===== src/rtl/fphub_pkg.sv =====
// Shared types and helpers for the HUB floating-point adder slice.
// Latency: n/a (types, constants and pure functions only).
// Backpressure: n/a.
package fphub_pkg;

  // Operand formats understood by the unit.
  typedef enum logic [2:0] {
    FP32    = 3'd0,
    FP64    = 3'd1,
    FP16    = 3'd2,
    FP8     = 3'd3,
    FP16ALT = 3'd4
  } fp_format_e;

  // Operation group encoding; only ADD is executed by this unit.
  typedef enum logic [3:0] {
    FMADD, FNMSUB, ADD, MUL, DIV, SQRT, SGNJ, MINMAX,
    CMP, CLASSIFY, F2F, F2I, I2F, CPKAB, CPKCD
  } operation_e;

  // Exception flags, NV in the MSB.
  typedef struct packed {
    logic NV;
    logic DZ;
    logic OF;
    logic UF;
    logic NX;
  } status_t;

  // Stage payload in the default FP16 / 4-bit-tag configuration.
  typedef struct packed {
    logic [15:0] result;
    status_t     status;
    logic [3:0]  tag;
  } fphub_stage_t;

  function automatic int exp_bits(input fp_format_e fmt);
    case (fmt)
      FP32:    return 8;
      FP64:    return 11;
      FP16:    return 5;
      FP8:     return 5;
      FP16ALT: return 8;
      default: return 5;
    endcase
  endfunction

  function automatic int man_bits(input fp_format_e fmt);
    case (fmt)
      FP32:    return 23;
      FP64:    return 52;
      FP16:    return 10;
      FP8:     return 2;
      FP16ALT: return 7;
      default: return 10;
    endcase
  endfunction

  // Canonical quiet NaN: sign 0, exponent all ones, mantissa MSB set.
  function automatic logic [63:0] canon_nan(input int e, input int m);
    logic [63:0] emask;
    emask = ((64'd1 << e) - 64'd1) << m;
    return emask | (64'd1 << (m - 1));
  endfunction

  // Helpers take the operand zero-extended to 64 bits plus its field widths.
  function automatic logic exp_ones(input logic [63:0] v, input int e, input int m);
    logic [63:0] emask;
    emask = ((64'd1 << e) - 64'd1) << m;
    return (v & emask) == emask;
  endfunction

  function automatic logic is_inf(input logic [63:0] v, input int e, input int m);
    return exp_ones(v, e, m) && ((v & ((64'd1 << m) - 64'd1)) == 64'd0);
  endfunction

  function automatic logic is_nan(input logic [63:0] v, input int e, input int m);
    return exp_ones(v, e, m) && ((v & ((64'd1 << m) - 64'd1)) != 64'd0);
  endfunction

endpackage


===== src/rtl/fphub_add_pipe_if.sv =====
// Operation/result bundle of the pipelined HUB adder.
// Latency: n/a (wires only).
// Backpressure: in_valid_i/in_ready_o upstream, out_valid_o/out_ready_i downstream.
// Ports: operands/op/op_mod/tag/flush and both handshakes; slave = the adder.
interface fphub_add_pipe_if
  import fphub_pkg::*;
#(
  parameter int WIDTH    = 16,
  parameter int TagWidth = 4
) ();

  logic [2:0][WIDTH-1:0] operands_i;
  operation_e            op_i;
  logic                  op_mod_i;
  logic [TagWidth-1:0]   tag_i;
  logic                  in_valid_i;
  logic                  in_ready_o;
  logic                  flush_i;
  logic [WIDTH-1:0]      result_o;
  status_t               status_o;
  logic [TagWidth-1:0]   tag_o;
  logic                  out_valid_o;
  logic                  out_ready_i;
  logic                  busy_o;

  modport master (
    output operands_i, op_i, op_mod_i, tag_i, in_valid_i, flush_i, out_ready_i,
    input  in_ready_o, result_o, status_o, tag_o, out_valid_o, busy_o
  );

  modport slave (
    input  operands_i, op_i, op_mod_i, tag_i, in_valid_i, flush_i, out_ready_i,
    output in_ready_o, result_o, status_o, tag_o, out_valid_o, busy_o
  );

endinterface


===== src/rtl/FPHUB_adder.sv =====
// Combinational HUB floating-point adder core (X + Y -> Z, round-to-nearest by truncation).
// Latency: 0 cycles, purely combinational.
// Backpressure: none; Z follows X/Y whenever start is high, 0 otherwise.
// Ports: start, X, Y (1+E+M bits each), Z. Exponent 0 is treated as zero (no subnormals).
module FPHUB_adder #(
  parameter int E = 5,
  parameter int M = 10
) (
  input  logic         start,
  input  logic [E+M:0] X,
  input  logic [E+M:0] Y,
  output logic [E+M:0] Z
);

  // carry + hidden one + M fraction bits + implicit HUB LSB
  localparam int W = M + 3;

  logic         swap;
  logic [E+M:0] a, b;
  logic [E-1:0] ea, eb, d;
  logic [W-1:0] ma, mb, mbs, sum, norm;
  logic         unused_norm;
  int           p, er;

  // Order operands by magnitude so the subtraction never goes negative.
  assign swap = Y[E+M-1:0] > X[E+M-1:0];
  assign a    = swap ? Y : X;
  assign b    = swap ? X : Y;
  assign ea   = a[E+M-1:M];
  assign eb   = b[E+M-1:M];

  // HUB significands carry an always-one bit below the stored LSB.
  assign ma  = (ea == '0) ? '0 : {2'b01, a[M-1:0], 1'b1};
  assign mb  = (eb == '0) ? '0 : {2'b01, b[M-1:0], 1'b1};
  assign d   = ea - eb;
  assign mbs = (32'(d) >= 32'(W)) ? '0 : (mb >> d);
  assign sum = (a[E+M] ^ b[E+M]) ? (ma - mbs) : (ma + mbs);

  always_comb begin
    p    = -1;
    norm = '0;
    er   = 0;
    Z    = '0;
    for (int i = 0; i < W; i++) begin
      if (sum[i]) p = i;
    end
    if (p >= 0) begin
      norm = sum << (W - 1 - p);
      er   = int'(ea) + p - (W - 2);
      if (er >= (1 << E) - 1) begin
        Z = {a[E+M], {E{1'b1}}, {M{1'b0}}};
      end else if (er <= 0) begin
        Z = {a[E+M], {(E+M){1'b0}}};
      end else begin
        // Truncation drops the position of the new implicit HUB bit.
        Z = {a[E+M], E'(er), norm[W-2 -: M]};
      end
    end
    if (!start) Z = '0;
  end

  // Leading one and the bits below the kept fraction are implied, not stored.
  assign unused_norm = ^{norm[W-1], norm[W-M-2:0]};

endmodule


===== src/rtl/fphub_pipe_stage.sv =====
// One elastic register slice: valid + payload, ready chained from downstream.
// Latency: 1 cycle.
// Backpressure: up_rdy = !valid || dn_rdy (combinational pass-through, no skid).
// Ports: clk_i, rst_ni, flush_i, up_vld/up_dat/up_rdy, dn_vld/dn_dat/dn_rdy.
module fphub_pipe_stage
  import fphub_pkg::*;
#(
  parameter type data_t = fphub_stage_t
) (
  input  logic  clk_i,
  input  logic  rst_ni,
  input  logic  flush_i,
  input  logic  up_vld,
  input  data_t up_dat,
  output logic  up_rdy,
  output logic  dn_vld,
  output data_t dn_dat,
  input  logic  dn_rdy
);

  logic  vld_q;
  data_t dat_q;

  assign up_rdy = !vld_q || dn_rdy;
  assign dn_vld = vld_q;
  assign dn_dat = dat_q;

  always_ff @(posedge clk_i or negedge rst_ni) begin
    if (!rst_ni) begin
      vld_q <= 1'b0;
      dat_q <= '0;
    end else begin
      // Flush wins over any load; payload is left as-is.
      if (flush_i) begin
        vld_q <= 1'b0;
      end else if (up_rdy) begin
        vld_q <= up_vld;
      end
      if (up_vld && up_rdy && !flush_i) begin
        dat_q <= up_dat;
      end
    end
  end

endmodule


===== src/rtl/fphub_add_pipe.sv =====
// Pipelined HUB FP adder/subtractor with special-value handling, tag passthrough and flush.
// Latency: NumPipeRegs cycles (legal 1..8), one operation per cycle throughput.
// Backpressure: in_ready_o is combinational from out_ready_i through the stage chain; no skid.
// Ports: clk_i, rst_ni (async, active-low), bus (fphub_add_pipe_if.slave).
// Build option: define FPHUB_ADD_STATUS_EN to register computed NV/OF/NX flags;
// otherwise status_o is constant zero and no status flops exist.
module fphub_add_pipe
  import fphub_pkg::*;
#(
  parameter fp_format_e FpFormat    = FP16,
  parameter int         E           = exp_bits(FpFormat),
  parameter int         M           = man_bits(FpFormat),
  parameter int         WIDTH       = 1 + E + M,
  parameter int         NumPipeRegs = 2,
  parameter int         TagWidth    = 4
) (
  input logic             clk_i,
  input logic             rst_ni,
  fphub_add_pipe_if.slave bus
);

`ifdef FPHUB_ADD_STATUS_EN
  typedef struct packed {
    logic [WIDTH-1:0]    result;
    status_t             status;
    logic [TagWidth-1:0] tag;
  } stage_t;
`else
  typedef struct packed {
    logic [WIDTH-1:0]    result;
    logic [TagWidth-1:0] tag;
  } stage_t;
`endif

  localparam logic [WIDTH-1:0] CanonNan = WIDTH'(canon_nan(E, M));

  // ---------------- stage 0: sign flip, core, specials ----------------
  logic [WIDTH-1:0] x, y, z, res;
  logic             x_nan, y_nan, x_inf, y_inf;
  logic             nv, of;
  logic             unused_op0;
  stage_t           s0;

  assign x = bus.operands_i[1];
  assign y = {bus.operands_i[2][WIDTH-1] ^ bus.op_mod_i, bus.operands_i[2][WIDTH-2:0]};
  assign unused_op0 = ^bus.operands_i[0];

  FPHUB_adder #(.E(E), .M(M)) u_core (
    .start (1'b1),
    .X     (x),
    .Y     (y),
    .Z     (z)
  );

  assign x_nan = is_nan(64'(x), E, M);
  assign y_nan = is_nan(64'(y), E, M);
  assign x_inf = is_inf(64'(x), E, M);
  assign y_inf = is_inf(64'(y), E, M);

  always_comb begin
    res = z;
    nv  = 1'b0;
    of  = 1'b0;
    if (x_nan || y_nan) begin
      res = CanonNan;
    end else if (x_inf && y_inf && (x[WIDTH-1] != y[WIDTH-1])) begin
      res = CanonNan;
      nv  = 1'b1;
    end else if (x_inf) begin
      res = x;
    end else if (y_inf) begin
      res = y;
    end else if (bus.op_i != ADD) begin
      res = CanonNan;
      nv  = 1'b1;
    end else begin
      // Both finite: an all-ones exponent can only come from overflow.
      of = &z[WIDTH-2:M];
    end
  end

  always_comb begin
    s0        = '0;
    s0.result = res;
    s0.tag    = bus.tag_i;
`ifdef FPHUB_ADD_STATUS_EN
    s0.status.NV = nv;
    s0.status.OF = of;
    s0.status.NX = of;
`endif
  end

`ifndef FPHUB_ADD_STATUS_EN
  logic unused_flags;
  assign unused_flags = nv ^ of;
`endif

  // ---------------- stages 1..NumPipeRegs ----------------
  // Index k of vld/dat is the output of stage k; rdy[k] is the ready seen by stage k.
  logic [NumPipeRegs:0] vld;
  logic [NumPipeRegs:0] rdy;
  stage_t               dat [NumPipeRegs+1];

  assign vld[0]           = bus.in_valid_i;
  assign dat[0]           = s0;
  assign rdy[NumPipeRegs] = bus.out_ready_i;

  for (genvar k = 0; k < NumPipeRegs; k++) begin : g_stage
    fphub_pipe_stage #(.data_t(stage_t)) u_stage (
      .clk_i   (clk_i),
      .rst_ni  (rst_ni),
      .flush_i (bus.flush_i),
      .up_vld  (vld[k]),
      .up_dat  (dat[k]),
      .up_rdy  (rdy[k]),
      .dn_vld  (vld[k+1]),
      .dn_dat  (dat[k+1]),
      .dn_rdy  (rdy[k+1])
    );
  end

  assign bus.in_ready_o  = rdy[0];
  assign bus.out_valid_o = vld[NumPipeRegs];
  assign bus.result_o    = dat[NumPipeRegs].result;
  assign bus.tag_o       = dat[NumPipeRegs].tag;
  assign bus.busy_o      = |vld[NumPipeRegs:1];
`ifdef FPHUB_ADD_STATUS_EN
  assign bus.status_o    = dat[NumPipeRegs].status;
`else
  assign bus.status_o    = '0;
`endif

endmodule


===== src/flat_wrapper.sv =====
// flat-port wrapper written by rule: the top's interface ports become plain ports
module fphub_add_pipe_flat import fphub_pkg::*;
#(
  parameter fp_format_e FpFormat    = FP16,
  parameter int         E           = exp_bits(FpFormat),
  parameter int         M           = man_bits(FpFormat),
  parameter int         WIDTH       = 1 + E + M,
  parameter int         NumPipeRegs = 2,
  parameter int         TagWidth    = 4
)
  (clk_i, rst_ni, bus_operands_i, bus_op_i, bus_op_mod_i, bus_tag_i, bus_in_valid_i, bus_flush_i, bus_out_ready_i, bus_in_ready_o, bus_result_o, bus_status_o, bus_tag_o, bus_out_valid_o, bus_busy_o);
  fphub_add_pipe_if #(.WIDTH(WIDTH), .TagWidth(TagWidth)) bus_i ();
  input logic clk_i;
  input logic rst_ni;
  input wire logic [$bits(bus_i.operands_i)-1:0] bus_operands_i;
  input wire logic [$bits(bus_i.op_i)-1:0] bus_op_i;
  input wire logic [$bits(bus_i.op_mod_i)-1:0] bus_op_mod_i;
  input wire logic [$bits(bus_i.tag_i)-1:0] bus_tag_i;
  input wire logic [$bits(bus_i.in_valid_i)-1:0] bus_in_valid_i;
  input wire logic [$bits(bus_i.flush_i)-1:0] bus_flush_i;
  input wire logic [$bits(bus_i.out_ready_i)-1:0] bus_out_ready_i;
  output wire logic [$bits(bus_i.in_ready_o)-1:0] bus_in_ready_o;
  output wire logic [$bits(bus_i.result_o)-1:0] bus_result_o;
  output wire logic [$bits(bus_i.status_o)-1:0] bus_status_o;
  output wire logic [$bits(bus_i.tag_o)-1:0] bus_tag_o;
  output wire logic [$bits(bus_i.out_valid_o)-1:0] bus_out_valid_o;
  output wire logic [$bits(bus_i.busy_o)-1:0] bus_busy_o;
  assign bus_i.operands_i = bus_operands_i;
  assign bus_i.op_i = bus_op_i;
  assign bus_i.op_mod_i = bus_op_mod_i;
  assign bus_i.tag_i = bus_tag_i;
  assign bus_i.in_valid_i = bus_in_valid_i;
  assign bus_i.flush_i = bus_flush_i;
  assign bus_i.out_ready_i = bus_out_ready_i;
  assign bus_in_ready_o = bus_i.in_ready_o;
  assign bus_result_o = bus_i.result_o;
  assign bus_status_o = bus_i.status_o;
  assign bus_tag_o = bus_i.tag_o;
  assign bus_out_valid_o = bus_i.out_valid_o;
  assign bus_busy_o = bus_i.busy_o;
  fphub_add_pipe #(.FpFormat(FpFormat), .E(E), .M(M), .WIDTH(WIDTH), .NumPipeRegs(NumPipeRegs), .TagWidth(TagWidth)) u_core (.clk_i(clk_i), .rst_ni(rst_ni), .bus(bus_i));
endmodule

===== config.mk =====
export PLATFORM = asap7
export DESIGN_NAME = fphub_add_pipe_flat
export DESIGN_NICKNAME = d
export VERILOG_FILES = /design/src/rtl/fphub_pkg.sv /design/src/rtl/fphub_add_pipe_if.sv /design/src/rtl/FPHUB_adder.sv /design/src/rtl/fphub_pipe_stage.sv /design/src/rtl/fphub_add_pipe.sv /design/src/flat_wrapper.sv
export SDC_FILE = /design/constraint.sdc
export NUM_CORES = 1
export LEC_CHECK = 0
export ABC_AREA = 1
export BUFFER_PORTS_ARGS = -buffer_cell BUFx2_ASAP7_75t_R
export CAP_MARGIN = 15
export CORE_MARGIN = 1.2
export CORE_UTILIZATION = 54
export CORNER = TC
export CTS_CLUSTER_DIAMETER = 40
export DETAILED_ROUTE_END_ITERATION = 6
export PLACE_DENSITY = 0.84
export RECOVER_POWER = 50
export SYNTH_ARGS = -nofsm -noshare
export SYNTH_HDL_FRONTEND = slang
export SYNTH_HIERARCHICAL = 1
export SYNTH_MINIMUM_KEEP_SIZE = 0
export SYNTH_SLANG_ARGS = --single-unit

===== constraint.sdc =====
# times in ps, capacitances in fF
create_clock -name clk_i -period 1490 [get_ports clk_i]
set_clock_uncertainty 10 [all_clocks]
set_input_delay 149 -clock clk_i [delete_from_list [all_inputs] [get_ports clk_i]]
set_output_delay 149 -clock clk_i [all_outputs]
set_load 2 [all_outputs]

; ---- Word level (Yosys, flattened, before mapping)
; Cells that the tools add are included.
[op_classes]
mul = 0
n_div = 0
magnitude_cmp = 5
shift = 2
n_addsub = 6
n_bitwise = 2
eq_ne = 4
muxes = 31
n_reduce_logical = 25
[ops]
columns = operator, n
row1 = 2-to-1 mux 32 bit, 13
row2 = logical NOT 64 bit, 2
row3 = 2-to-1 mux 16 bit, 8
row4 = nonzero test 64 bit, 2
row5 = adder 6 x 32 -> 32 bit, 1
row6 = "greater-or-equal comparator 32 x 1 -> 1 bit, second input constant", 1
row7 = "greater-or-equal comparator 32 x 6 -> 1 bit, second input constant", 1
row8 = "<= comparator 32 x 1 -> 1 bit, second input constant", 1
row9 = left shift 13 x 32 -> 12 bit, 1
row10 = "subtractor 32 x 5 -> 32 bit, second input constant", 1
row11 = "subtractor 5 x 32 -> 32 bit, first input constant", 1
row12 = 2-to-1 mux 15 bit, 2
row13 = 2-to-1 mux 13 bit, 2
row14 = 2-to-1 mux 12 bit, 2
row15 = greater-than comparator 15 bit, 1
row16 = adder 12 x 13 -> 13 bit, 1
row17 = >> shifter 12 x 5 -> 13 bit, 1
row18 = subtractor 12 x 13 -> 13 bit, 1
row19 = "equality test 5 bit, second input constant", 2
row20 = logical AND 1 bit, 10
row21 = logical NOT 5 bit, 2
row22 = "greater-or-equal comparator 5 x 4 -> 1 bit, second input constant", 1
row23 = subtractor 5 bit, 1
row24 = 2-to-1 mux 1 bit, 4
row25 = other kinds (7), 13
[word_totals]
regBits = 42
out_inout_bits = 28
latchBits = 0
word_cells = 81
mem_bits_ro = 0
ram_bits = 0
memories = 0

; ---- Longest topological paths before layout
; Gate-level depths: netlist of run 1.
[depth]
word_depth = 32
depth_mapped = 50
depth_no_buf = 48

; ---- Hierarchy
; The synthesis of run 1 kept the hierarchy.
[by_module_without_submodules]
columns = mod, cells_each, area_each_um2, instances, seq_area_each_um2
row1 = FPHUB_adder, 858, 84.127, 1, 0.000
row2 = fphub_pipe_stage, 118, 17.860, 2, 7.961
row3 = fphub_add_pipe, 82, 8.384, 1, 0.000

; ---- Least setup slack after synthesis of run 1
; No wires, ideal clock.
[synth_path]
path_type = input-to-reg
startpoint = input bus_operands_i[29]
endpoint = register u_core.g_stage[0].u_stage.dat_q (netlist bit u_core/g_stage[0].u_stage/dn_dat[13])
t_required_ps = 1457.7
stages = 40
setup_ps = 22.3
path_slack_ps = 235.0
t_arrival_ps = 1222.7
path_cell_list = BUFx4f XNOR2x2 NAND2x2 NOR2x2 NAND2x2 NOR2x1 AOI21x1 BUFx6f NAND2x1 NAND2x2 NAND2x1 XOR2x2 BUFx6f NOR2x2 OAI21x1 NOR2x1 OAI21x1 NAND2x1 [... 4 more ...] OAI21x1 FAx1 AND2x2 AND4x1 INVx2 NOR2x1 FAx1 INVx1 AOI21x1 NAND2x1 AOI21x1 BUFx3 NOR3x1 OR3x1 NAND3x1 NAND2x2 NOR3x1 NOR2x1
[synth_lines]
columns = item, line
row1 = start: declaration, flat_wrapper.sv:15  ; input wire logic [$bits(bus_i.operands_i)-1:0] bus_operands_i;
row2 = end signal: assignment, fphub_pipe_stage.sv:40  ; dat_q <= up_dat;
row3 = end: declaration, fphub_pipe_stage.sv:22  ; data_t dat_q;

==> results of run 1 <==
synthesized netlist by cell type (all sizes together) (6+ instances only):
cell type	n	share of area, %
BUF	48	4.0
NAND2	159	12
NAND3	28	3.5
OAI21	139	13
NOR3	50	6.4
AO21	33	2.3
XNOR2	14	1.8
OR4	6	0.48
DFFASRHQN	42	12
NOR2	235	17
AND4	11	0.88
XOR2	32	4.0
INV	185	6.5
AND3	11	0.85
AOI21	124	11
AND2	25	1.7
OA21	10	0.80
through the flow:
stage / cell area (sq um) / hold slack (ps) / setup WS (ps) / cells
2_1_floorplan: 130.2 / 61.07 / 235.0 / 1220
3_3_place_gp: 134.2 / 59.34 / 77.05 / 1362
3_5_place_dp: 134.2 / 59.81 / 59.15 / 1362
4_1_cts: 134.8 / 59.56 / 115.5 / 1369
5_1_grt: 134.7 / 62.00 / 52.81 / 1369
6_report: 134.7 / 59.18 / 108.6 / 1369
layer usage:
layer	GRT usage [%]	vias to the layer above	share of wire (%)
M5	1.475	0	2.3
M6	0	0	0
M3	19.77	304	56
M2	18.48	4878	37
M4	0.8525	42	5.4
M7	0	-	0
M1	-	3836	-
cells by family after synthesis:
kind of cell	count (synthesis)
DFF	42
other	4
adders and majority gates	5
buffers and inverters	233
and+or+nand+nor	533
xor gates and xnor gates	46
AOI/OAI and AO/OA	313
where the power goes:
part,internal (mW),leakage (nW),switching (mW)
logic,0.202,79.6,0.370
clock network,0.00741,0.733,0.00950
registers,0.0369,7.92,0.00161
total,0.246,88.3,0.381
final cells by class:
class | count | share of cell area [%]
multi-input combinational | 897 | 73.18
sequential | 42 | 11.82
inverter | 185 | 6.201
timing repair buffer | 78 | 4.329
tap | 112 | 2.424
tie | 48 | 1.558
clock buffer | 7 | 0.4870
worst paths after layout:
check	to	cells after the start	from	slack, ps
setup / recovery	u_core/g_stage[0].u_stage/dn_dat[13]	46	bus_operands_i[44]	109
hold / removal	u_core/g_stage[1].u_stage/dn_dat[17]	3	u_core/g_stage[1].u_stage/dn_dat[17]	59
setup reg to reg	u_core/g_stage[0].u_stage/dn_dat[15]	6	u_core/g_stage[1].u_stage/dn_vld	842
hold reg to reg	u_core/g_stage[1].u_stage/dn_dat[17]	3	u_core/g_stage[1].u_stage/dn_dat[17]	59
max in group asynchronous	u_core/g_stage[0].u_stage/dn_dat[13]	1	rst_ni	1318
min in group asynchronous	u_core/g_stage[1].u_stage/dn_dat[1]	1	rst_ni	112
sequential cells by signal, summed over array words and instances, names as in the netlist:
register	cells
u_core/g_stage.u_stage/dn_vld	2
u_core/g_stage.u_stage/dn_dat	40
critical path: cells and delay by family:
kind / cells / cell delay [ps]
compound gates: 14 / 402
xor+xnor: 1 / 50
fa+ha+maj: 1 / 64
buf+inv: 4 / 91
simple gates: 26 / 647
==> summary.md, run 1 <==
| Metric | Value |
|---|---|
| Outcome | `finished, final reports clean` |
| Row cnt | `56` |
| Multi-input gate area | `98.60 sq um` |
| Required @ worst endpoint | `1528 ps` |
| WL/cell | `1.603 um` |
| Full die area | `roughly 320 sq um` |
| Worst EP arrival | `1420 ps` |
| Worst Setup End Kind | `flip-flop` |
| Flops & latches, synth | `42` |
| Slowest CP cell | `NAND2x1` |
| Post-Route Utilization | `58.10%` |
| XOR/XNOR share of the synthesized area | `approximately 5.8%` |
| M2 WL | `about 810 um` |
| Commonest cells after routing, fill and taps aside | `225 x NOR2x1, 171 x INVx1, 139 x OAI21x1` |
| Core area | `231.9 sq um` |
| Drt via density | `6.618` |
| DRT Pass-1 Iters | `4` |
| Worst Max-Slew Pin Slew | `259.4 ps` |
| Fin. Hold Viols | `0` |
| Clock Pin Slew Worst Setup and Hold Paths | `between 20 and 25 ps` |
| Latest clock arrival within the worst-skew pair | `55 ps` |
| PD cells | `around 4700 nW/um^2` |
| Syn_area_per_cell | `between 0.1 and 0.15 sq um` |
| Synth Flop Type | `DFFASRHQNx1` |
| Starting Density | `55.30%` |
| Max frequency | `0.7239 GHz` |
| CTS tree | `built` |
| Register area | `around 16 sq um` |
| Synth cell types | `42` |
| Layout cell share with drive strength beyond 1 | `17.18%` |
| Fin crit period | `1381 ps` |
| Commonest non-fill, non-tap cell in the layout | `NOR2x1` |
| Cell mode on critical path | `NOR2x1` |
| Drt total wl | `2.195 mm` |
| Async SR Flop Fraction | `between 90% and 100%` |
| Detail Route Antenna Nets | `0` |
| Slew Viols, Final | `0` |
| Routability cong. | `~0.56` |
| Worst vdd ir | `just over 3000 uV` |
| Post-CTS Setup Inserts | `0` |
| CTS sink count | `42` |
| Overflow after GRT | `0` |
| Max Cap Viol | `0` |
| Via count | `a little over 9000` |
| Adder-cell share of the synthesized area | `0.7391%` |
| Slowest stage delay, CP | `about 76 ps` |
| Die W | `17.81 um` |
| First-pass GRT wire length | `3.787 mm` |
| M3 wire length | `1.219 mm` |
| Routed wl M4 | `118 um` |
| Chip height | `17.81 um` |
| CP max FO | `13` |
| Fin Setup TNS | `0 ps` |
| Post-cts sizing count | `0` |
| Fill cell count | `~1200` |
| Drt initial violations | `134` |
| PortBufs | `approximately 70` |
| Period utilization | `about 90%` |
| Vias in the first global route | `8701` |
| Synth Cell Area | `128.2 sq um` |
| Hold Buf Count CTS | `0` |
| Post-route DRC violation count | `0` |
| Worst hold path type | `flip-flop to flip-flop` |
| Synth warn | `36` |
| Post-synthesis sequential area ratio | `12.42%` |
| Area delta synth->final | `5.071%` |
| I/O pins | `90` |
| TritonCTS buffer count | `5` |
| Crit path kind | `input pin to flip-flop` |
| Leakage | `88.27 nW` |
| CTS Buffer Depth | `2` |
| DP Wirelength | `1.966 mm` |
| GR Util All Layers | `between 8 and 9%` |
| H-tree depth | `2` |
| Design Power | `626.9 uW` |
| Post-Syn Instances | `1176` |
| Root Driver | `BUFx4` |
| Largest net degree at the start of global routing | `43` |
| Simple-Gate Fraction of Synth Area | `42.65%` |
| Final nets | `1323` |
| Final setup viols | `0` |
| Diode count | `0` |
| Largest family of logic cells by synthesized area | `simple AND/OR/NAND/NOR gates` |
| Max_slew headroom | `18.94%` |
| RSZ-0062 raised after global routing | `no` |
| Startpoint Class | `input pin` |
| Compound-cell area share of the yosys netlist | `between 20% and 30%` |
Note: power is estimated with default switching activity, not from simulation.
==> inputs of run 2 (changes only) <==
--- a/config.mk
+++ b/config.mk
@@ -13,10 +13,8 @@
 export CORNER = TC
 export CTS_CLUSTER_DIAMETER = 40
 export DETAILED_ROUTE_END_ITERATION = 6
-export PLACE_DENSITY = 0.84
+export PLACE_DENSITY = 0.85
 export RECOVER_POWER = 50
 export SYNTH_ARGS = -nofsm -noshare
 export SYNTH_HDL_FRONTEND = slang
-export SYNTH_HIERARCHICAL = 1
-export SYNTH_MINIMUM_KEEP_SIZE = 0
 export SYNTH_SLANG_ARGS = --single-unit
==> run 2 against run 1 <==
Effect of this change: sequential cell count is the same; utilization grew 0.43 points; clock power grew 5%; sequential share of layout area grew 1.2 points; hold slack lost 9.9 ps; area after synthesis shrank 8.7%; routed wire length shrank 6.3%; critical path depth shrank 11; register-to-register slack gained 200 ps; maximum frequency is essentially flat; via count shrank 5.6%; cell count shrank 7.8%; highest routed layer unchanged.
==> summary.md, run 2 <==
| Metric | Value |
|---|---|
| Simple-Gate Fraction of Synth Area | `about two fifths` |
| Part of the power in registers | `7.3%` |
| Starting Density | `55.88%` |
| Register area | `15.92 sq um` |
| Core area | `between 200 and 250 sq um` |
| Crit path kind | `input pin to flip-flop` |
| Worst path bufs/invs | `5` |
| Slew Viols, Final | `0` |
| Post-CTS Setup Inserts | `0` |
| Final setup viols | `0` |
| DRT Pass-1 Iters | `3` |
| Post-route DRC violation count | `0` |
| Critical Path Stages | `35` |
| Synth top area cells | `DFFASRHQNx1 14%, NAND2x1 12%, NOR2x1 12%, OAI21x1 11%, AOI21x1 9.6%` |
| Drt total wl | `~2.1 mm` |
| Count leader, synth | `NAND2x1` |
| Setup slack after layout | `108.9 ps` |
| Hold Buf Count CTS | `0` |
| Clock Power Share | `3.6%` |
| Cell taking the most area after synthesis | `DFFASRHQNx1` |
| Commonest non-fill, non-tap cell in the layout | `NAND2x1` |
| Slowest stage delay, CP | `120 ps` |
| Internal Pwr Total | `208.8 uW` |
| Async SR Flop Fraction | `100.0%` |
| Drt via density | `between 6 and 7` |
| GR Util All Layers | `8.445%` |
| CP max FO | `11` |
| Hold Path End | `u_core.g_stage[0].u_stage.dn_dat[9]` |
| Reg-to-reg endpoint | `u_core.g_stage[0].u_stage.dn_dat[7]` |
| Syn_area_per_cell | `0.1068 sq um` |
| Synth Flop Type | `DFFASRHQNx1` |
| Worst vdd ir | `1775 uV` |
| Max Cap Viol | `0` |
| Outcome | `finished, final reports clean` |
| Switching Fraction | `57.72%` |
| Row cnt | `53` |
| Delay-heaviest family, CP | `simple AND/OR/NAND/NOR gates` |
| Startpoint Class | `input pin` |
| Worst hold stages | `1` |
| Latest clock arrival within the worst-skew pair | `55 ps` |
| TritonCTS buffer count | `5` |
| RSZ-0062 raised after global routing | `no` |
| Fin crit period | `approximately 1400 ps` |
| Compound-cell area share of the yosys netlist | `just under 30%` |
| Final nets | `1223` |
| Design Power | `494.1 uW` |
| Worst hold path type | `flip-flop to flip-flop` |
| Chip height | `17.12 um` |
| DP Wirelength | `1.817 mm` |
| Worst Hold Margin | `49.29 ps` |
| Die W | `17.12 um` |
| I/O pins | `90` |
| Multi-input gate area | `slightly below 90 sq um` |
| Detail Route Antenna Nets | `0` |
| Fin. Hold Viols | `0` |
| Max FFs per register | `40` |
| Post-synthesis sequential area ratio | `13.61%` |
| Layout cell share with drive strength beyond 1 | `19.72%` |
| WL/cell | `1.630 um` |
| Max_slew headroom | `45.53%` |
| Worst Max-Slew Pin Slew | `174.3 ps` |
| Worst Setup End Kind | `flip-flop` |
| Largest net degree at the start of global routing | `43` |
| Commonest cells after routing, fill and taps aside | `155 x NAND2x1, 154 x NOR2x1, 153 x INVx1` |
| CTS sink count | `42` |
| CTS tree | `built` |
| H-tree depth | `2` |
| Fill cell count | `between 1000 and 1500` |
| XOR/XNOR share of the synthesized area | `5.520%` |
| Comb power frac | `89.1%` |
| Sw power | `about 290 uW` |
| Post-cts sizing count | `0` |
| Fin Setup TNS | `0 ps` |
| Overflow after GRT | `0` |
| CTS Buffer Depth | `2` |
| Slowest CP cell | `FAx1` |
| R2r setup slk | `1046 ps` |
| Clock Pin Slew Worst Setup and Hold Paths | `21 ps` |
| Synth cell types | `41` |
| Routability cong. | `0.5845` |
| Leading cell types by count after synthesis | `155 x NAND2x1, 154 x NOR2x1, 153 x INVx1, 114 x OAI21x1, 96 x AOI21x1` |
| Post-Syn Instances | `1096` |
| PortBufs | `approximately 70` |
| Diode count | `0` |
| Origin of the critical flop-to-flop path | `u_core.g_stage[1].u_stage.dn_vld` |
| Synth Cell Area | `117.0 sq um` |
| Required @ worst endpoint | `around 1500 ps` |
| Vias in the first global route | `8018` |
| Register-to-Register Path Depth | `10` |
| Worst hold start | `u_core.g_stage[0].u_stage.dn_dat[9]` |
| Via count | `8553` |
| Synth warn | `1` |
| Share of the synthesized area in the top cell type | `between 10% and 20%` |
| Worst EP arrival | `1403 ps` |
| Drt initial violations | `90` |
| Worst slack, placed | `66.13 ps` |
| Full die area | `293.1 sq um` |
| Post-Route Utilization | `58.53%` |
| Area delta synth->final | `4.747%` |
| PD cells | `4031 nW/um^2` |
| Largest family of logic cells by synthesized area | `simple AND/OR/NAND/NOR gates` |
| Adder-cell share of the synthesized area | `0.8099%` |
| Flops & latches, synth | `42` |
| Max frequency | `approximately 0.72 GHz` |
| Period utilization | `92.69%` |
| Leakage | `82.07 nW` |
| Root Driver | `BUFx4` |
| First-pass GRT wire length | `around 3.5 mm` |
## run 2: changes by cell type after synthesis, sizes merged, moves of 8 or more
cell	delta
NOR3	-34
OAI21	-25
AOI21	-28
BUF	+18
NOR2	-68
AND4	-8
NAND2	+11
AO21	+35
AND2	+30
INV	-20
## run 2: worst reg2reg max path: stages (launching register included)
cell and delay [ps]:
DFFASRHQNx1 69, NOR2x1 24, INVx1 29, NOR2x1 16, INVx1 13, AND3x1 95, AND3x1 51, AND2x2 35
INVx1 22, OR2x2 39, OAI22x1 18
## run 2: final cells by class
| cell class | instances | area share, % |
|---|---|---|
| Clock buffer | 6 | 0.5591 |
| Tie cell | 47 | 1.677 |
| Multi-Input combinational cell | 821 | 71.65 |
| Timing Repair Buffer | 75 | 4.544 |
| Tap cell | 106 | 2.522 |
| Sequential cell | 42 | 12.99 |
| Inverter | 165 | 6.054 |
## run 2: metrics by stage
step | area, sq um | std cells
6_report | 122.6 | 1262
5_1_grt | 122.6 | 1262
4_1_cts | 122.6 | 1262
3_5_place_dp | 121.9 | 1256
3_3_place_gp | 121.9 | 1256
2_1_floorplan | 119.0 | 1141
## run 2: power groups by stage
stage	Combinational, mW	Clock [mW]	Sequential (mW)
6_report	0.440	0.0178	0.0359
5_1_grt	0.461	0.0189	0.0362
4_1_cts	0.441	0.0179	0.0360
3_5_place_dp	0.440	0	0.0368
3_3_place_gp	0.434	0	0.0366
2_1_floorplan	0.408	0	0.0364
## run 2: how the worst max path moves through the flow
stage | to | from | slack (ps)
after floorplan | u_core.g_stage[0].u_stage.dn_dat[10] | bus_operands_i[19] | 208
after global placement | u_core.g_stage[0].u_stage.dn_dat[4] | bus_operands_i[26] | 83
after detailed placement | u_core.g_stage[0].u_stage.dn_dat[4] | bus_operands_i[26] | 66
after CTS | u_core.g_stage[0].u_stage.dn_dat[12] | bus_operands_i[26] | 123
after global routing | u_core.g_stage[0].u_stage.dn_dat[11] | bus_operands_i[26] | 69
final | u_core.g_stage[0].u_stage.dn_dat[7] | bus_operands_i[26] | 109
## run 2: cell families (layout without fill, tap and decap cells)
logic type                 Yosys count  in the layout
AOI/OAI and AO/OA                  311            311
and+or+nand+nor                    465            465
buffers and inverters              231            246
DFF                                 42             42
other                                2             47
xor gates and xnor gates            40             40
adders and majority gates            5              5
## run 2: layer usage
metal	part of all wire, %	global-route usage [%]	routed length (um)
M4	6.6	0.8889	135
M7	0	0	0
M6	0	0	0
M3	53	18.57	1088
M2	38	19.51	789
M5	2.1	1.531	43
==> inputs of run 3 (changes only) <==
--- a/config.mk
+++ b/config.mk
@@ -8,13 +8,12 @@
 export ABC_AREA = 1
 export BUFFER_PORTS_ARGS = -buffer_cell BUFx2_ASAP7_75t_R
 export CAP_MARGIN = 15
-export CORE_MARGIN = 1.2
+export CORE_MARGIN = 1
 export CORE_UTILIZATION = 54
 export CORNER = TC
 export CTS_CLUSTER_DIAMETER = 40
 export DETAILED_ROUTE_END_ITERATION = 6
 export PLACE_DENSITY = 0.85
-export RECOVER_POWER = 50
 export SYNTH_ARGS = -nofsm -noshare
 export SYNTH_HDL_FRONTEND = slang
 export SYNTH_SLANG_ARGS = --single-unit
==> run 3 against run 2 <==
Effect of this change: utilization fell by 1.2 points; critical endpoint is now u_core.g_stage[0].u_stage.dn_dat[9]; cell count is 0.24% higher; sequential power about the same; non-clock buffer count shrank 1; count of clock-buffer cells in the layout up 1; hold slack better by 0.095 ps; sequential cell count is the same; die area decreased by 4.6%; highest routed layer unchanged.
==> summary.md, run 3 (synthesized netlist as in run 2, its figures left out) <==
| Metric | Value |
|---|---|
| First-pass GRT wire length | `3.487 mm` |
| Hold Path End | `u_core.g_stage[0].u_stage.dn_dat[9]` |
| Largest net degree at the start of global routing | `43` |
| TritonCTS buffer count | `5` |
| Placed Cells incl. Taps | `1257` |
| Post-route DRC violation count | `0` |
| Max frequency | `0.7119 GHz` |
| Max Cap Viol | `0` |
| Register-to-Register Path Depth | `10` |
| Vias in the first global route | `7966` |
| Origin of the critical flop-to-flop path | `u_core.g_stage[1].u_stage.dn_vld` |
| RSZ-0062 raised after global routing | `no` |
| Worst Hold Margin | `49.39 ps` |
| Reg-to-reg endpoint | `u_core.g_stage[0].u_stage.dn_dat[9]` |
| Setup slack after layout | `85.37 ps` |
| Slowest CP cell | `FAx1` |
| Design Power | `498.3 uW` |
| Worst Setup End Kind | `flip-flop` |
| Drt total wl | `roughly 2.1 mm` |
| Commonest non-fill, non-tap cell in the layout | `NAND2x1` |
| Fin. Hold Viols | `0` |
| Via count | `8592` |
| Slew Viols, Final | `0` |
| Placed Area | `121.9 sq um` |
| Period utilization | `94.27%` |
| Worst slack, placed | `39.37 ps` |
| Die W | `about 17 um` |
| M2 WL | `about 770 um` |
| Crit path kind | `input pin to flip-flop` |
| Commonest cells after routing, fill and taps aside | `155 x NAND2x1, 154 x NOR2x1, 153 x INVx1` |
| Final non-filler cell area | `122.9 sq um` |
| Worst vdd ir | `1866 uV` |
| Hold Buf Count CTS | `0` |
| Outcome | `finished, final reports clean` |
| Fin crit period | `about 1400 ps` |
| Layout cell share with drive strength beyond 1 | `19.79%` |
| Post-CTS Setup Inserts | `0` |
| Required @ worst endpoint | `1514 ps` |
| I/O pins | `90` |
| Routability cong. | `slightly below 0.6` |
| PortBufs | `68` |
| GR Util All Layers | `9.027%` |
| Worst Max-Slew Pin Slew | `between 150 and 200 ps` |
| M3 wire length | `1.114 mm` |
| Cell mode on critical path | `AOI21x1` |
| Final Non-Filler Cells | `~1300` |
| Worst hold path type | `flip-flop to flip-flop` |
| Core area | `214.2 sq um` |
| Worst hold stages | `1` |
| CTS Buffer Depth | `2` |
| Final setup viols | `0` |
| Row cnt | `54` |
| Worst EP arrival | `1428 ps` |
| Fin Setup TNS | `0 ps` |
| Routed wl M4 | `about 140 um` |
| Worst hold start | `u_core.g_stage[0].u_stage.dn_dat[9]` |
| Latest clock arrival within the worst-skew pair | `between 50 and 60 ps` |
| Root Driver | `BUFx4` |
| Max FFs per register | `40` |
| Overflow after GRT | `0` |
| DRT Pass-1 Iters | `4` |
| Drt via density | `6.792` |
| CTS tree | `built` |
| DP Wirelength | `between 1.5 and 2 mm` |
| Uppermost layer routed | `M5` |
| Area delta synth->final | `4.984%` |
| CTS sink count | `42` |
| Starting Density | `54.64%` |
| Drt initial violations | `roughly 100` |
| Clock Pin Slew Worst Setup and Hold Paths | `23 ps` |
| Post-cts sizing count | `0` |
| Startpoint Class | `input pin` |
| Post-Route Utilization | `57.37%` |
| Leakage | `82.42 nW` |
| Final nets | `1222` |
| Detail Route Antenna Nets | `0` |
| H-tree depth | `2` |
| Slowest stage delay, CP | `119 ps` |
| Full die area | `279.6 sq um` |
| WL/cell | `1.630 um` |
| Max_slew headroom | `44.72%` |
| CP max FO | `16` |
| PD cells | `4056 nW/um^2` |
| R2r setup slk | `1041 ps` |
| Diode count | `0` |
| Chip height | `16.72 um` |
==> run 3: cell count changes in the layout (fill, tap and decap cells not counted) <==
cell | previous run | this run
BUFx10 | 0 | 2
INVx3 | 2 | 3
BUFx3 | 7 | 6
BUFx8 | 1 | 0
==> run 3: how the worst max path moves through the flow <==
stage                                   from                              endpoint  slack, ps  cells past startpoint
after CTS                 bus_operands_i[28]   u_core.g_stage[0].u_stage.dn_dat[7]        100                     35
after global routing      bus_operands_i[28]   u_core.g_stage[0].u_stage.dn_dat[7]         47                     35
after floorplan           bus_operands_i[19]  u_core.g_stage[0].u_stage.dn_dat[10]        208                     38
after global placement    bus_operands_i[28]   u_core.g_stage[0].u_stage.dn_dat[4]         60                     35
final                     bus_operands_i[28]   u_core.g_stage[0].u_stage.dn_dat[9]         85                     35
after detailed placement  bus_operands_i[28]   u_core.g_stage[0].u_stage.dn_dat[5]         39                     36
==> run 3: layout make-up <==
type,count,area [sq um]
tie cells,47,2.056
clock buffers,7,0.9185
multi-input cells,821,87.83
flip-flops and latches,42,15.92
well taps,108,3.149
inverters,165,7.421
fillers,1120,91.30
repair buffers,74,5.482
clock inverters,1,0.07290
==> run 3: metal layers <==
layer  global-route usage [%]  vias up
M1                          -     3540
M2                      20.23     4655
M3                      20.38      356
M4                      1.131       41
M5                      1.490        0
M6                          0        0
M7                          0        -
==> run 3: power breakdown <==
group | switching (mW) | internal, mW | total, mW
clock network | 0.0105 | 0.0119 | 0.0225
registers | 0.00287 | 0.0331 | 0.0359
logic | 0.273 | 0.167 | 0.440
==> run 3: worst max-delay path, delay by kind of cell <==
| family | cells | cell delay, ps |
|---|---|---|
| xor gates and xnor gates | 2 | 81 |
| AOI/OAI and AO/OA | 8 | 284 |
| buffers and inverters | 5 | 186 |
| and+or+nand+nor | 17 | 452 |
| adders and majority gates | 3 | 257 |
